### src/rtl/bus_terminal_fifo_if.sv
// bus_terminal_fifo_if
//   Bundles the bus-side handshake (pndng/pop/D_pop, push/D_push) and the
//   host-side queue access, status and error signals of one bus terminal.
//   slave  : terminal side (bus_terminal_fifo)
//   master : bus driver / host side (testbench or surrounding logic)
interface bus_terminal_fifo_if #(
    parameter int pckg_sz = 16,
    parameter int depth   = 8,
    parameter int cnt_w   = 8
);
    localparam int occ_w = $clog2(depth + 1);

    // bus side
    logic               pndng;
    logic [pckg_sz-1:0] D_pop;
    logic               pop;
    logic               push;
    logic [pckg_sz-1:0] D_push;
    // host side
    logic               wr_en;
    logic [pckg_sz-1:0] wr_data;
    logic               tx_full;
    logic               rd_en;
    logic [pckg_sz-1:0] rd_data;
    logic               rx_pndng;
    // status
    logic [occ_w-1:0]   tx_count;
    logic [occ_w-1:0]   rx_count;
    logic [cnt_w-1:0]   tx_drop;
    logic [cnt_w-1:0]   rx_drop;
    logic               udf;

    modport slave (
        input  pop, push, D_push, wr_en, wr_data, rd_en,
        output pndng, D_pop, tx_full, rd_data, rx_pndng,
               tx_count, rx_count, tx_drop, rx_drop, udf
    );

    modport master (
        output pop, push, D_push, wr_en, wr_data, rd_en,
        input  pndng, D_pop, tx_full, rd_data, rx_pndng,
               tx_count, rx_count, tx_drop, rx_drop, udf
    );
endinterface

### src/rtl/bus_terminal_fifo.sv
// bus_terminal_fifo
//   Terminal-side responder for the bus driver. Holds a TX queue emptied by
//   the bus (pndng/pop/D_pop) and filled by the host (wr_en/wr_data), and an
//   RX queue filled by the bus (push/D_push) and drained by the host
//   (rd_en/rd_data). Reports occupancy, saturating drop counts and a sticky
//   underflow flag.
//   Ports:
//     clk   : single clock, rising edge
//     reset : asynchronous, active-low
//     bus   : bus_terminal_fifo_if.slave (all handshake, data and status)

// One circular-buffer queue. Both TX and RX are instances of this.
//   wr/wdata : enqueue request;  rd : dequeue request
//   head     : show-ahead head entry, 0 when empty
//   count    : occupancy;  drop : saturating dropped-write count
//   udf      : sticky, set by rd while empty
module bus_terminal_fifo_queue #(
    parameter int W     = 16,
    parameter int DEPTH = 8,
    parameter int CNT_W = 8,
    parameter int OCC_W = $clog2(DEPTH + 1)
) (
    input  logic             clk,
    input  logic             reset,
    input  logic             wr,
    input  logic [W-1:0]     wdata,
    input  logic             rd,
    output logic [W-1:0]     head,
    output logic [OCC_W-1:0] count,
    output logic [CNT_W-1:0] drop,
    output logic             udf
);
    localparam int PTR_W = $clog2(DEPTH);

    logic [W-1:0]     mem [DEPTH];
    logic [PTR_W-1:0] rd_ptr, wr_ptr;
    logic             empty, full;
    logic             do_rd, do_wr, drop_evt, udf_evt;

    assign empty = (count == '0);
    assign full  = (count == OCC_W'(DEPTH));

    // A read on a non-empty queue frees a slot on the same edge, so a write
    // at full is still accepted when it coincides with a legal read.
    assign do_rd    = rd & ~empty;
    assign do_wr    = wr & (~full | do_rd);
    assign drop_evt = wr & ~do_wr;
    assign udf_evt  = rd & empty;

    // Payload storage needs no reset; head is masked by count.
    always_ff @(posedge clk) begin
        if (do_wr) mem[wr_ptr] <= wdata;
    end

    always_ff @(posedge clk or negedge reset) begin
        if (!reset) begin
            rd_ptr <= '0;
            wr_ptr <= '0;
            count  <= '0;
            drop   <= '0;
            udf    <= 1'b0;
        end else begin
            if (do_wr)
                wr_ptr <= (wr_ptr == PTR_W'(DEPTH - 1)) ? '0 : wr_ptr + PTR_W'(1);
            if (do_rd)
                rd_ptr <= (rd_ptr == PTR_W'(DEPTH - 1)) ? '0 : rd_ptr + PTR_W'(1);
            case ({do_wr, do_rd})
                2'b10:   count <= count + OCC_W'(1);
                2'b01:   count <= count - OCC_W'(1);
                default: count <= count;
            endcase
            if (drop_evt && (drop != '1))
                drop <= drop + CNT_W'(1);
            if (udf_evt)
                udf <= 1'b1;
        end
    end

    assign head = empty ? '0 : mem[rd_ptr];
endmodule

module bus_terminal_fifo #(
    parameter int pckg_sz = 16,
    parameter int depth   = 8,
    parameter int cnt_w   = 8
) (
    input  logic                   clk,
    input  logic                   reset,
    bus_terminal_fifo_if.slave     bus
);
    localparam int OCC_W  = $clog2(depth + 1);
    localparam int NUM_Q  = 2;
    localparam int TX     = 0;
    localparam int RX     = 1;

    logic [NUM_Q-1:0]              q_wr, q_rd, q_udf;
    logic [NUM_Q-1:0][pckg_sz-1:0] q_wdata, q_head;
    logic [NUM_Q-1:0][OCC_W-1:0]   q_count;
    logic [NUM_Q-1:0][cnt_w-1:0]   q_drop;

    // TX: host writes, bus pops.  RX: bus pushes, host reads.
    assign q_wr[TX]    = bus.wr_en;
    assign q_wdata[TX] = bus.wr_data;
    assign q_rd[TX]    = bus.pop;
    assign q_wr[RX]    = bus.push;
    assign q_wdata[RX] = bus.D_push;  // stored verbatim, dest-ID bits included
    assign q_rd[RX]    = bus.rd_en;

    for (genvar q = 0; q < NUM_Q; q++) begin : g_q
        bus_terminal_fifo_queue #(
            .W     (pckg_sz),
            .DEPTH (depth),
            .CNT_W (cnt_w),
            .OCC_W (OCC_W)
        ) u_queue (
            .clk   (clk),
            .reset (reset),
            .wr    (q_wr[q]),
            .wdata (q_wdata[q]),
            .rd    (q_rd[q]),
            .head  (q_head[q]),
            .count (q_count[q]),
            .drop  (q_drop[q]),
            .udf   (q_udf[q])
        );
    end

    // All status is a function of queue registers only.
    assign bus.pndng    = (q_count[TX] != '0);
    assign bus.D_pop    = q_head[TX];
    assign bus.tx_full  = (q_count[TX] == OCC_W'(depth));
    assign bus.tx_count = q_count[TX];
    assign bus.tx_drop  = q_drop[TX];
    assign bus.rx_pndng = (q_count[RX] != '0);
    assign bus.rd_data  = q_head[RX];
    assign bus.rx_count = q_count[RX];
    assign bus.rx_drop  = q_drop[RX];
    assign bus.udf      = |q_udf;
endmodule
### src/flat_wrapper.sv
// flat-port wrapper written by rule: the top's interface ports become plain ports
module bus_terminal_fifo_flat 
#(
    parameter int pckg_sz = 16,
    parameter int depth   = 8,
    parameter int cnt_w   = 8
)
  (clk, reset, bus_pop, bus_push, bus_D_push, bus_wr_en, bus_wr_data, bus_rd_en, bus_pndng, bus_D_pop, bus_tx_full, bus_rd_data, bus_rx_pndng, bus_tx_count, bus_rx_count, bus_tx_drop, bus_rx_drop, bus_udf);
  bus_terminal_fifo_if #(.pckg_sz(pckg_sz), .depth(depth), .cnt_w(cnt_w)) bus_i ();
  input  logic clk;
  input  logic reset;
  input wire logic [$bits(bus_i.pop)-1:0] bus_pop;
  input wire logic [$bits(bus_i.push)-1:0] bus_push;
  input wire logic [$bits(bus_i.D_push)-1:0] bus_D_push;
  input wire logic [$bits(bus_i.wr_en)-1:0] bus_wr_en;
  input wire logic [$bits(bus_i.wr_data)-1:0] bus_wr_data;
  input wire logic [$bits(bus_i.rd_en)-1:0] bus_rd_en;
  output wire logic [$bits(bus_i.pndng)-1:0] bus_pndng;
  output wire logic [$bits(bus_i.D_pop)-1:0] bus_D_pop;
  output wire logic [$bits(bus_i.tx_full)-1:0] bus_tx_full;
  output wire logic [$bits(bus_i.rd_data)-1:0] bus_rd_data;
  output wire logic [$bits(bus_i.rx_pndng)-1:0] bus_rx_pndng;
  output wire logic [$bits(bus_i.tx_count)-1:0] bus_tx_count;
  output wire logic [$bits(bus_i.rx_count)-1:0] bus_rx_count;
  output wire logic [$bits(bus_i.tx_drop)-1:0] bus_tx_drop;
  output wire logic [$bits(bus_i.rx_drop)-1:0] bus_rx_drop;
  output wire logic [$bits(bus_i.udf)-1:0] bus_udf;
  assign bus_i.pop = bus_pop;
  assign bus_i.push = bus_push;
  assign bus_i.D_push = bus_D_push;
  assign bus_i.wr_en = bus_wr_en;
  assign bus_i.wr_data = bus_wr_data;
  assign bus_i.rd_en = bus_rd_en;
  assign bus_pndng = bus_i.pndng;
  assign bus_D_pop = bus_i.D_pop;
  assign bus_tx_full = bus_i.tx_full;
  assign bus_rd_data = bus_i.rd_data;
  assign bus_rx_pndng = bus_i.rx_pndng;
  assign bus_tx_count = bus_i.tx_count;
  assign bus_rx_count = bus_i.rx_count;
  assign bus_tx_drop = bus_i.tx_drop;
  assign bus_rx_drop = bus_i.rx_drop;
  assign bus_udf = bus_i.udf;
  bus_terminal_fifo #(.pckg_sz(pckg_sz), .depth(depth), .cnt_w(cnt_w)) u_core (.clk(clk), .reset(reset), .bus(bus_i));
endmodule
### config.mk
export PLATFORM = asap7
export DESIGN_NAME = bus_terminal_fifo_flat
export DESIGN_NICKNAME = d
export VERILOG_FILES = /design/src/rtl/bus_terminal_fifo_if.sv /design/src/rtl/bus_terminal_fifo.sv /design/src/flat_wrapper.sv
export SDC_FILE = /design/constraint.sdc
export NUM_CORES = 1
export LEC_CHECK = 0
export ABC_AREA = 1
export ABC_CLOCK_PERIOD_IN_PS = 501
export BUFFER_PORTS_ARGS = -buffer_cell BUFx2_ASAP7_75t_R
export CAP_MARGIN = 20
export CELL_PAD_IN_SITES_DETAIL_PLACEMENT = 1
export CELL_PAD_IN_SITES_GLOBAL_PLACEMENT = 2
export CORE_UTILIZATION = 42
export CORNER = BC
export DETAILED_ROUTE_END_ITERATION = 12
export GPL_TIMING_DRIVEN = 0
export HOLD_SLACK_MARGIN = 12.0
export PLACE_DENSITY = 0.89
export RECOVER_POWER = 100
export SYNTH_ARGS = -nofsm -noshare
export SYNTH_HDL_FRONTEND = slang
export SYNTH_SLANG_ARGS = --single-unit
### constraint.sdc
# times in ps, capacitances in fF
create_clock -name clk -period 501 [get_ports clk]
set_clock_uncertainty 5 [all_clocks]
set_input_delay 25.05 -clock clk [delete_from_list [all_inputs] [get_ports clk]]
set_output_delay 25.05 -clock clk [all_outputs]
set_load 1 [all_outputs]
# Word-level counts from Yosys, hierarchy flattened
# Memories as Yosys holds them, arrays and structs flattened.
# Cells that the tools add are included.
# totals
regBits	38
ramBits	256
input_bits	38
out_inout_bits	60
elab_cells	71
memories	2
# classes
addsub	10
eq_ne	12
mux	12
bitwise	16
n_reduce_logical	9
# mem_list
name	depth	word_bits	read_ports	rd_ports_with_merged_regs	wr	line_no	source
u_core.g_q[0].u_queue.mem	8	16	1	0	1	bus_terminal_fifo.sv:35	logic [W-1:0] mem [DEPTH];
u_core.g_q[1].u_queue.mem	8	16	1	0	1	bus_terminal_fifo.sv:35	
# ops
op	count
16-bit two-way mux	2
8-bit by 1-bit adder with 8-bit output, second input constant	2
8-bit != test, second input constant	2
4-bit case mux with 2 select lines	2
3-bit by 1-bit adder with 3-bit output, second input constant	4
3-bit equality test, second input constant	4
3-bit two-way mux	4
4-bit by 1-bit adder with 4-bit output, second input constant	2
1-bit bitwise AND	8
4-bit equality test, second input constant	2
4-bit logical NOT	2
4-bit nonzero test	2
4-bit by 1-bit subtractor with 4-bit output, second input constant	2
1-bit NOT	6
2-bit by 1-bit equality test with 1-bit output, second input constant	2
2-bit equality test, second input constant	2
1-bit two-way mux	4
2-bit nonzero test	2
1-bit logical AND	2
1-bit bitwise OR	2
2-bit OR reduction	1

# Longest topological paths before layout
# Gate-level depths: netlist (run 1).
# logic_depth
depth_word	8
ltp_mapped	10
depth_no_buf	10

# Modules after synthesis
# Synthesis (run 1) repeated with hierarchy kept, for this count alone.
# hier_totals
hier_cells	1639
area_unflattened_um2	217.854
# modules_own_cells
mod	instances	cells_per_inst	area_per_inst_um2	seq_area_each_um2
bus_terminal_fifo_queue	2	813	108.286	44.527
bus_terminal_fifo	1	13	1.283	0.000

# Worst setup path after synthesis (run 1)
# No wires, ideal clock.
# synth_path
path_type	register to register
start	register u_core.g_q[1].u_queue.count[3]
end	register u_core.g_q[1].u_queue.count[2]
setup_time_ps	14.7
arrival_time_ps	213.0
required_ps	481.3
path_slack_ps	268.3
stages_incl_launch_ff	11
synth_period_minus_slack_ps	232.7
path_cell_list	DFFASRHQNx1 > NAND2x1 > OAI21x1 > INVx1 > NAND2x1 > INVx1 > FAx1 > INVx1 > NOR3x1 > AO21x1 > XOR2x2
# synth_between
elab_chain_cells	7
elab_cells_between_ends	11
cone_classes	3 x eq/ne; 1 x mux; 5 x bitwise; 2 x reduce/logical
# synth_lines
element	line_no	source
from (decl)	bus_terminal_fifo.sv:29	output logic [OCC_W-1:0] count,
from (signal assigned)	bus_terminal_fifo.sv:68	2'b10: count <= count + OCC_W'(1);
from (signal assigned)	bus_terminal_fifo.sv:69	2'b01: count <= count - OCC_W'(1);
from (signal assigned)	bus_terminal_fifo.sv:70	default: count <= count;
4-bit logical NOT	bus_terminal_fifo.sv:40	assign empty = (count == '0);
1-bit NOT	bus_terminal_fifo.sv:45	assign do_rd = rd & ~empty;
1-bit bitwise AND	bus_terminal_fifo.sv:45	
1-bit bitwise OR	bus_terminal_fifo.sv:46	assign do_wr = wr & (~full | do_rd);
1-bit bitwise AND	bus_terminal_fifo.sv:46	
2-bit by 1-bit equality test with 1-bit output / 2-bit equality test (equally long branches)	bus_terminal_fifo.sv:67	case ({do_wr, do_rd})
4-bit case mux with 2 select lines / 2-bit nonzero test (equally long branches)	n/a	
# Parallel ways exist; a longest one is shown, timed or not.
# A chain may end at the register's enable or synchronous reset.

# Final worst setup path (run 1)
# layout_path
start	register u_core.g_q[0].u_queue.count[2]
end	output bus_D_pop[13]
# layout_between
elab_chain_cells	2
# layout_lines
element	line_no	source
from (decl)	bus_terminal_fifo.sv:29	
from (signal assigned)	bus_terminal_fifo.sv:68	
from (signal assigned)	bus_terminal_fifo.sv:69	
from (signal assigned)	bus_terminal_fifo.sv:70	
4-bit logical NOT	bus_terminal_fifo.sv:40	
16-bit two-way mux	bus_terminal_fifo.sv:79	assign head = empty ? '0 : mem[rd_ptr];
to (decl)	flat_wrapper.sv:19	output wire logic [$bits(bus_i.D_pop)-1:0] bus_D_pop;
# No other way between the ends.

==> results.toml, run 1 <==
[global_route]
overflow = 0
grt_pass1_vias = 14400
grt_use_total = 0.103
grt_max_degree = 39
grt_pass1_wl_um = 7780

[layout]
multi_input_area_um2 = 99.6
drive_gt1_frac = 0.284
design_area_um2 = 243
area_growth_pct = 15.9
register_area_um2 = 89.1
num_antenna_cells = 0
fill_cells = 3389
fin_nets = 2027

[critical_path]
arrival_ps = 312
path_max_fanout = 10
rr_worst_depth = 8
crit_type = "reg2out"
cp-end-kind = "output pin"
worst_ep_required_time_ps = 471
cp-startpoint = "u_core.g_q[0].u_queue.count[2]"
reg2reg_setup_slack_ps = 224
rr_endpoint = "u_core.g_q[0].u_queue.mem[0][5]"
start_kind = "flop"
timing.rr.start = "u_core.g_q[0].u_queue.count[2]"

[floorplan]
die_width_um = 24.4
die-area_um2 = 593
die_y_um = 24.4
coreArea_um2 = 494
io-pin-count = 98
start_util = 0.425
row_count = 82

[yosys]
ys_types = 33
syn_inst = 1655
async_reset_ff_frac = 0.129
avgSynthCellArea_um2 = 0.127
ys_seq_elements = 294
synth_warnings = 1
syn_area_um2 = 210
synth_flop_cell = "DFFHQNx1"
synth_seq_area_share = 0.424

[hold_path]
min_path_cells = 6
holdPathEnd = "u_core.g_q[0].u_queue.mem[3][10]"
hp-class = "in2reg"
worstHoldStart = "bus_wr_data[10]"

[clock_network]
clockBufferDepth = 3
clk_latency_ps = 68
cts.sinks = 294
path_clk_slew_ps = 15
cts_buffers = 18
cts_root_buf = "BUFx8"
htree_levels = 1
tritoncts = "done"

[power_and_ir_drop]
seq_power_share = 0.350
pwr-share-clk = 0.151
netSwitchingFraction = 0.376
comb_power_share = 0.498
irDropWorstVdd_mv = 5.53
p_sw_uw = 1920
p_leak_uw = 0.136
p_int_uw = 3190
powerDensity_nw_per_um2 = 21000

[place]
placed_cell_area_um2 = 223
place_hpwl_um = 3660
io_buffers = 97
gp_congestion = 0.541
place_ws_ps = 231

[sta]
worstMarginPinSlew_ps = 142
worst_slack_ps = 159
max_slew_margin = 0.557
report.final.slew_viol_count = 0
fin_crit_ps = 342
finalHoldViolCount = 0
rsz0062_at_grt = "false"
fmax_mhz = 2920
finalSetupViolCount = 0
final.period_utilization = 0.683
tns_ps = 0

[status]
outcome = "finished clean"

[run]
cap_violations = 0

[routing]
drtAntennaViolNets = 0
totalWireLength_um = 5070
drc = 0
avgRoutedWirePerCell_um = 2.34
first_iter_violations = 216
routed_via_density = 6.91
num_vias = 14900
first_pass_iters = 4
synth_stat cells, types with 2 or more instances:
master	number	share of area
AO21x1	160	0.067
BUFx2	67	0.023
BUFx6f	9	0.0062
AND2x4	2	0.0014
NOR3x1	5	0.0038
NOR2x1	145	0.060
AND4x1	24	0.012
INVx1	291	0.061
AND3x1	4	0.0017
DFFHQNx1	256	0.36
DFFASRHQNx1	38	0.069
NAND3x1	8	0.0061
AOI21x1	19	0.011
AOI221x1	8	0.0078
BUFx4f	2	0.0011
OAI21x1	185	0.10
BUFx3	14	0.0058
XOR2x2	23	0.018
NOR2x2	2	0.0014
FAx1	2	0.0019
NAND2x1	202	0.084
OA21x2	124	0.060
AND2x2	11	0.0046
AO221x1	32	0.022
NAND2x2	14	0.0097
layer usage:
layer / GRT usage / wire (µm)
M2: 0.235 / 2000
M3: 0.230 / 2630
M4: 0.0148 / 330
M5: 0.0151 / 102
M6: 0 / 0
M7: 0 / 0
critical path: stages, from the launching register on:
cell and delay, ps:
DFFASRHQNx1 52, NAND2x1 29, NOR2x1 31, INVx1 39
BUFx2 40, OAI21x1 15, NOR2x1 12, BUFx2 15
cell type report:
| class | count | share of cell area |
|---|---|---|
| Multi-Input combinational cell | 974 | 0.409 |
| Sequential cell | 294 | 0.366 |
| Timing Repair Buffer | 275 | 0.0824 |
| Inverter | 294 | 0.0531 |
| Clock buffer | 27 | 0.0311 |
| Buffer | 92 | 0.0289 |
| Tap cell | 164 | 0.0196 |
| Tie cell | 38 | 0.00683 |
| Clock inverter | 5 | 0.00276 |
metrics by stage:
step,total power (µW),utilization,cells,hold slack (ps)
global placement,4290,0.453,1953,33.2
detailed placement,4320,0.453,1953,33.8
finish,5110,0.493,2163,16.6
floorplan,3860,-,1692,3.15
CTS,5150,0.496,2163,12.2
global route,5290,0.493,2163,14.0
timing repair:
| action | CTS | global route |
|---|---|---|
| endpoints found under the setup margin | 0 | 0 |
| hold endpoints to repair | 322 | 0 |
| hold buffers | 178 | 0 |
| setup buffers | 0 | 0 |
| resized for setup | 0 | 0 |
state kept, by name, indices dropped and copies added, names as in the netlist:
register	flops
u_core.g_q.u_queue.rd_ptr	6
u_core.g_q.u_queue.drop	16
u_core.g_q.u_queue.count	8
u_core.g_q.u_queue.udf	2
u_core.g_q.u_queue.wr_ptr	6
u_core.g_q.u_queue.mem	256
power groups by stage:
| stage | Combinational, µW | Sequential, µW | Clock [µW] |
|---|---|---|---|
| 6_report | 2550 | 1790 | 773 |
| 5_1_grt | 2670 | 1810 | 806 |
| 4_1_cts | 2570 | 1790 | 781 |
| 3_5_place_dp | 2500 | 1820 | 0 |
| 3_3_place_gp | 2470 | 1820 | 0 |
| 2_1_floorplan | 2050 | 1800 | 0 |
cells in the final DEF, fill, tap and decap left out, drive strengths merged:
cell type  count
OAI21        185
DFFASRHQN     38
CKINVDC        1
BUF          394
AO31           1
OR4            1
AND2          13
NOR2         147
OA21         124
AOI21         19
XOR2          23
TIEHI         38
FA             2
INV          298
AND4          24
AO21         160
NOR3           5
NAND2        216
AOI211         1
NAND3          8
AOI221         8
OR3            1
AO221         32
AND3           4
DFFHQN       256
how the worst max path moves through the flow:
| stage | endpoint | slack, ps |
|---|---|---|
| 6_report | bus_D_pop[13] | 159 |
| 5_1_grt | bus_D_pop[5] | 141 |
| 4_1_cts | bus_D_pop[5] | 154 |
| 3_5_place_dp | bus_D_pop[5] | 231 |
| 3_3_place_gp | bus_D_pop[5] | 233 |
| 2_1_floorplan | u_core.g_q[1].u_queue.count[2] | 268 |
cell families after synthesis:
family | synth area share
other | 0.000208
XOR/XNOR | 0.0176
AO/OA/AOI/OAI | 0.272
buffers and inverters | 0.0981
flip-flops | 0.424
AND/OR/NAND/NOR | 0.186
adder cells (fa/ha/maj) | 0.00194
(Power assumes the default switching activity.)
==> run 2, diff against run 1 <==
--- a/config.mk
+++ b/config.mk
@@ -6,17 +6,17 @@
 export NUM_CORES = 1
 export LEC_CHECK = 0
 export ABC_AREA = 1
-export ABC_CLOCK_PERIOD_IN_PS = 501
+export ABC_CLOCK_PERIOD_IN_PS = 305
 export BUFFER_PORTS_ARGS = -buffer_cell BUFx2_ASAP7_75t_R
 export CAP_MARGIN = 20
 export CELL_PAD_IN_SITES_DETAIL_PLACEMENT = 1
 export CELL_PAD_IN_SITES_GLOBAL_PLACEMENT = 2
-export CORE_UTILIZATION = 42
+export CORE_UTILIZATION = 37
 export CORNER = BC
 export DETAILED_ROUTE_END_ITERATION = 12
 export GPL_TIMING_DRIVEN = 0
 export HOLD_SLACK_MARGIN = 12.0
-export PLACE_DENSITY = 0.89
+export PLACE_DENSITY = 0.84
 export RECOVER_POWER = 100
 export SYNTH_ARGS = -nofsm -noshare
 export SYNTH_HDL_FRONTEND = slang
==> constraint.sdc (replaced) <==
# times in ps, capacitances in fF
create_clock -name clk -period 305 [get_ports clk]
set_clock_uncertainty 5 [all_clocks]
set_input_delay 15.25 -clock clk [delete_from_list [all_inputs] [get_ports clk]]
set_output_delay 15.25 -clock clk [all_outputs]
set_load 1 [all_outputs]
==> results.toml, run 2 (synthesis gave the netlist of run 1 again) <==
[status]
outcome = "finished clean"

[clock_network]
clk_latency_ps = 67
cts_buffers = 18
cts_root_buf = "BUFx8"
clockBufferDepth = 3
htree_levels = 1
cts.sinks = 294
path_clk_slew_ps = 14
tritoncts = "done"

[sta]
finalHoldViolCount = 0
final.period_utilization = 0.960
worstMarginPinSlew_ps = 150
worst_hold_slack_ps = 18.4
max_slew_margin = 0.532
fmax_mhz = 3410
finalSetupViolCount = 0
rsz0062_at_grt = "false"
fin_crit_ps = 293
tns_ps = 0
report.final.slew_viol_count = 0

[hold_path]
holdPathEnd = "u_core.g_q[0].u_queue.count[3]"
worstHoldStart = "bus_wr_en"
min_path_cells = 8
hp-class = "in2reg"

[floorplan]
start_util = 0.376
die-area_um2 = 667
row_count = 87
die_y_um = 25.8
io-pin-count = 98
coreArea_um2 = 558
die_width_um = 25.8

[layout]
area_growth_pct = 17.1
register_area_um2 = 89.1
fill_cells = 3653
multi_input_area_um2 = 99.7
fin_util = 0.441
final_common_cell = "BUFx2"
max_flop_register = "u_core.g_q.u_queue.mem"
drive_gt1_frac = 0.300
layout_common_cells = "397 x BUFx2, 289 x INVx1, 256 x DFFHQNx1"
fin_nets = 2064
reg.largest.list = "u_core.g_q.u_queue.mem (256), u_core.g_q.u_queue.drop (16), u_core.g_q.u_queue.count (8)"
largest_reg_flops = 256
num_antenna_cells = 0

[critical_path]
start_kind = "flop"
arrival_ps = 273
crit_path_frequent_cell = "BUFx2"
path_cells = "BUFx2 > NOR2x1 > BUFx2 > AOI221x1 > AOI21x1 > OA21x2 > BUFx2"
critPathBufInv = 3
cp-end-kind = "output pin"
slowest_delay_ps = 43
worst_ep_required_time_ps = 285
rr_worst_depth = 10
path_delay_family = "buffers and inverters"
timing.rr.start = "u_core.g_q[0].u_queue.count[0]"
reg2reg_setup_slack_ps = 19
slowest_stage = "DFFASRHQNx1"
rr_endpoint = "u_core.g_q[0].u_queue.mem[4][3]"
path_max_fanout = 10
crit_type = "reg2out"

[routing]
avgRoutedWirePerCell_um = 2.38
m3WireLength_um = 2760
drtAntennaViolNets = 0
wl_m4_um = 322
first_iter_violations = 214
first_pass_iters = 4
routed_via_density = 6.88
drt-m2-wl_um = 2070
drc = 0
totalWireLength_um = 5250
num_vias = 15200

[power_and_ir_drop]
powerDensity_nw_per_um2 = 34100
p_leak_uw = 0.138
irDropWorstVdd_mv = 7.57

[place]
place_hpwl_um = 3750
gp_congestion = 0.561
io_buffers = 97

[global_route]
grt_pass1_wl_um = 7970
grt_use_total = 0.0937
grt_max_degree = 39
overflow = 0
grt_pass1_vias = 14600

[run]
cap_violations = 0
-- run 2: cell count changes in the layout (fill, tap and decap cells not counted), moves of 4 or more --
| cell | delta |
|---|---|
| INVx1 | -5 |
| BUFx2 | +35 |
| INVx2 | +4 |
| BUFx3 | +6 |
-- run 2: how the worst max path moves through the flow --
stage	startpoint	to	slack (ps)	cells after the start
2_1_floorplan	u_core.g_q[1].u_queue.count[3]	u_core.g_q[1].u_queue.count[2]	72	10
3_3_place_gp	u_core.g_q[0].u_queue.count[2]	bus_D_pop[5]	46	7
3_5_place_dp	u_core.g_q[0].u_queue.count[2]	bus_D_pop[5]	45	7
4_1_cts	u_core.g_q[0].u_queue.count[0]	bus_D_pop[5]	3	7
5_1_grt	u_core.g_q[1].u_queue.rd_ptr[0]	bus_rd_data[12]	0.6	8
6_report	u_core.g_q[0].u_queue.rd_ptr[1]	bus_D_pop[9]	12	7
-- run 2: cell type report --
class / instances / area share
tap: 174 / 0.0206
timing repair buffer: 312 / 0.0926
sequential: 294 / 0.362
inverter: 294 / 0.0527
multi-input combinational: 974 / 0.406
clock buffer: 29 / 0.0293
buffer: 92 / 0.0289
tie: 38 / 0.00676
clock inverter: 3 / 0.00148
-- run 2: routing by layer --
metal,track usage,vias up,share of wire
M1,-,5964,-
M2,0.211,8569,0.39
M3,0.212,574,0.53
M4,0.0134,104,0.061
M5,0.0136,0,0.019
M6,0,0,0
M7,0,-,0
-- run 2: repair_timing --
item,CTS,global route
cloned,0,0
hold buffers,209,1
resized for setup,7,4
endpoints found under the setup margin,17,21
setup buffers,0,5
endpoints found under the hold margin,329,1
-- run 2: worst register-to-register path, delay by kind of cell, from the launching register on --
family,cells,stage delay [ps]
and+or+nand+nor,5,101
buffers and inverters,3,75
AOI/OAI and AO/OA,2,50
DFF,1,48
-- run 2: report_power, final --
part | total, µW | internal [µW] | switching, µW
clock network | 1210 | 660 | 554
registers | 2930 | 2650 | 284
logic | 4230 | 1900 | 2330
-- run 2: stage by stage --
step           instance area (µm²)  instances  power (µW)  setup WS, ps
6_report                       246       2210        8380          12.1
5_1_grt                        246       2210        8670         0.621
4_1_cts                        247       2204        8430          2.57
3_5_place_dp                   224       1963        7110          45.0
3_3_place_gp                   224       1963        7060          46.0
2_1_floorplan                  212       1692        6330          72.3
==> run 3, diff against run 2 <==
--- a/config.mk
+++ b/config.mk
@@ -16,8 +16,10 @@
 export DETAILED_ROUTE_END_ITERATION = 12
 export GPL_TIMING_DRIVEN = 0
 export HOLD_SLACK_MARGIN = 12.0
-export PLACE_DENSITY = 0.84
+export PLACE_DENSITY = 0.83
 export RECOVER_POWER = 100
 export SYNTH_ARGS = -nofsm -noshare
 export SYNTH_HDL_FRONTEND = slang
+export SYNTH_HIERARCHICAL = 1
+export SYNTH_MINIMUM_KEEP_SIZE = 0
 export SYNTH_SLANG_ARGS = --single-unit
==> results.toml, run 3 <==
[clock_network]
cts_root_buf = "BUFx8"
clockBufferDepth = 3
cts_setup_buffers = 0
cts.sinks = 294
tritoncts = "done"
clk_latency_ps = 66
path_clk_slew_ps = 15
cts_buffers = 17
htree_levels = 1

[yosys]
synth_seq_area_share = 0.409
syn_inst = 1639
async_reset_ff_frac = 0.129
syn_area_um2 = 218
synth_area_leader_cell = "DFFHQNx1"
yosysMostFrequentCell = "INVx1"
synth_flop_cell = "DFFHQNx1"
ys_types = 31
synth_common_cells = "264 x INVx1, 256 x DFFHQNx1, 198 x OA21x2, 159 x NAND2x1, 142 x AO21x1"
avgSynthCellArea_um2 = 0.133
ys_seq_elements = 294
netlist.area_leader.share = 0.343
synth_warnings = 35
synthTopCellsByArea = "DFFHQNx1 34%, OA21x2 9.3%, DFFASRHQNx1 6.6%"

[floorplan]
start_util = 0.375
die-area_um2 = 690
die_y_um = 26.3
coreArea_um2 = 581
row_count = 89
io-pin-count = 98
die_width_um = 26.3

[power_and_ir_drop]
netSwitchingFraction = 0.377
powerDensity_nw_per_um2 = 33900
comb_power_share = 0.505
p_sw_uw = 3210
irDropWorstVdd_mv = 7.70
seq_power_share = 0.364
p_leak_uw = 0.142
p_int_uw = 5290
pwr-share-clk = 0.130

[critical_path]
crit_type = "reg2out"
cp_num_cells = 8
rr_endpoint = "u_core/g_q[1].u_queue/mem[5][14]"
cp-startpoint = "u_core/g_q[0].u_queue/rd_ptr[1]"
path_cells = "BUFx2 > INVx1 > BUFx2 > AO21x1 > AOI21x1 > AOI211x1 > NOR2x1 > BUFx2"
path_delay_family = "buffers and inverters"
rr_worst_depth = 9
crit_path_frequent_cell = "BUFx2"
timing.rr.start = "u_core/g_q[1].u_queue/count[2]"
start_kind = "flop"
arrival_ps = 273
cp-end-kind = "output pin"
worst_ep_required_time_ps = 285
slowest_delay_ps = 39
reg2reg_setup_slack_ps = 17
slowest_stage = "DFFASRHQNx1"
path_max_fanout = 10
critPathBufInv = 4

[layout]
fill_cells = 3667
drive_gt1_frac = 0.373
register_area_um2 = 89.1
reg.largest.list = "u_core/g_q.u_queue/mem (256), u_core/g_q.u_queue/drop (16), u_core/g_q.u_queue/count (8)"
max_flop_register = "u_core/g_q.u_queue/mem"
fin_nets = 2046
design_area_um2 = 250
area_growth_pct = 15.0
final_common_cell = "BUFx2"
largest_reg_flops = 256
num_antenna_cells = 0
fin_util = 0.431
layout_common_cells = "389 x BUFx2, 262 x INVx1, 256 x DFFHQNx1"
multi_input_area_um2 = 106

[routing]
drtAntennaViolNets = 0
wl_m4_um = 311
totalWireLength_um = 5180
drt-m2-wl_um = 2210
avgRoutedWirePerCell_um = 2.36
top_layer = "M5"
drc = 0
m3WireLength_um = 2570
num_vias = 15100
first_pass_iters = 4
routed_via_density = 6.90
first_iter_violations = 261

[global_route]
overflow = 0
grt_pass1_vias = 14900
grt_max_degree = 39
grt_use_total = 0.0895
grt_pass1_wl_um = 7950

[sta]
worst_slack_ps = 11.7
finalSetupViolCount = 0
max_slew_margin = 0.563
report.final.slew_viol_count = 0
worstMarginPinSlew_ps = 140
finalHoldViolCount = 0
rsz0062_at_grt = "false"
fmax_mhz = 3410
fin_crit_ps = 293
tns_ps = 0
final.period_utilization = 0.961

[place]
io_buffers = 95
placed_cell_area_um2 = 232
gp_congestion = 0.565
place_ws_ps = 29.8
place_hpwl_um = 3720

[status]
outcome = "finished clean"

[hold_path]
hp-class = "in2async"

[run]
cap_violations = 0
-- run 3: changes by cell type after synthesis, sizes merged, moves of 6 or more --
cell    delta
AND2       -7
AND3       +6
AND4      -24
AO21      -18
AO221      -6
AOI21     +11
AOI211    +17
AOI221    +10
INV       -25
NAND2     +38
NOR2      -20
OA21      +74
OAI21     -81
-- run 3: tightest hold or removal path, stage by stage --
cell and delay (ps):
BUFx2 10, BUFx2 11, BUFx2 11, BUFx2 12, BUFx2 54
-- run 3: power by group through the flow --
stage          registers (µW)  clock network, µW  logic [µW]
2_1_floorplan            3110                  0        3490
5_1_grt                  3130               1160        4510
3_5_place_dp             3150                  0        4220
4_1_cts                  3110               1120        4390
6_report                 3090               1100        4290
3_3_place_gp             3140                  0        4190
-- run 3: cells by family after synthesis --
group / share of synthesized area
AOI/OAI and AO/OA: 0.272
and+or+nand+nor: 0.201
buffers and inverters: 0.0968
DFF: 0.409
xor gates and xnor gates: 0.0191
adders and majority gates: 0.00187
other: 0.000402
-- run 3: routing by layer --
metal / GRT usage / vias to the layer above
M7: 0 / -
M6: 0 / 0
M5: 0.0134 / 0
M4: 0.0127 / 76
M3: 0.190 / 543
M2: 0.216 / 8592
M1: - / 5928
-- run 3: area by class of cell --
class	count	share of cell area
Buffer	90	0.0278
Clock buffer	23	0.0245
Clock inverter	5	0.00163
Inverter	269	0.0474
Multi-Input combinational cell	984	0.425
Sequential cell	294	0.356
Tap cell	178	0.0207
Tie cell	38	0.00664
Timing Repair Buffer	312	0.0908
-- run 3: per-stage QoR --
| step | hold slack [ps] | total power (µW) | std cells |
|---|---|---|---|
| after detailed placement | 28.7 | 7380 | 1948 |
| after floorplan | -6.65 | 6610 | 1675 |
| after global routing | 14.0 | 8790 | 2193 |
| final | 13.6 | 8490 | 2193 |
| after global placement | 28.6 | 7330 | 1948 |
| after CTS | 12.3 | 8610 | 2193 |
-- run 3: repair_timing --
item | CTS | global route
endpoints found under the hold margin | 329 | 0
resized for setup | 2 | 4
hold buffers | 217 | 0
gates cloned | 0 | 0
endpoints found under the setup margin | 9 | 17
-- run 3: worst max-delay path by stage --
stage | endpoint | slack [ps]
after floorplan | u_core/g_q[0].u_queue/count[2] | 53
after global placement | u_core/g_q[0].u_queue/count[2] | 34
after detailed placement | u_core/g_q[0].u_queue/count[2] | 30
after CTS | bus_rd_data[13] | 2
after global routing | bus_D_pop[4] | 0.7
final | bus_D_pop[12] | 12
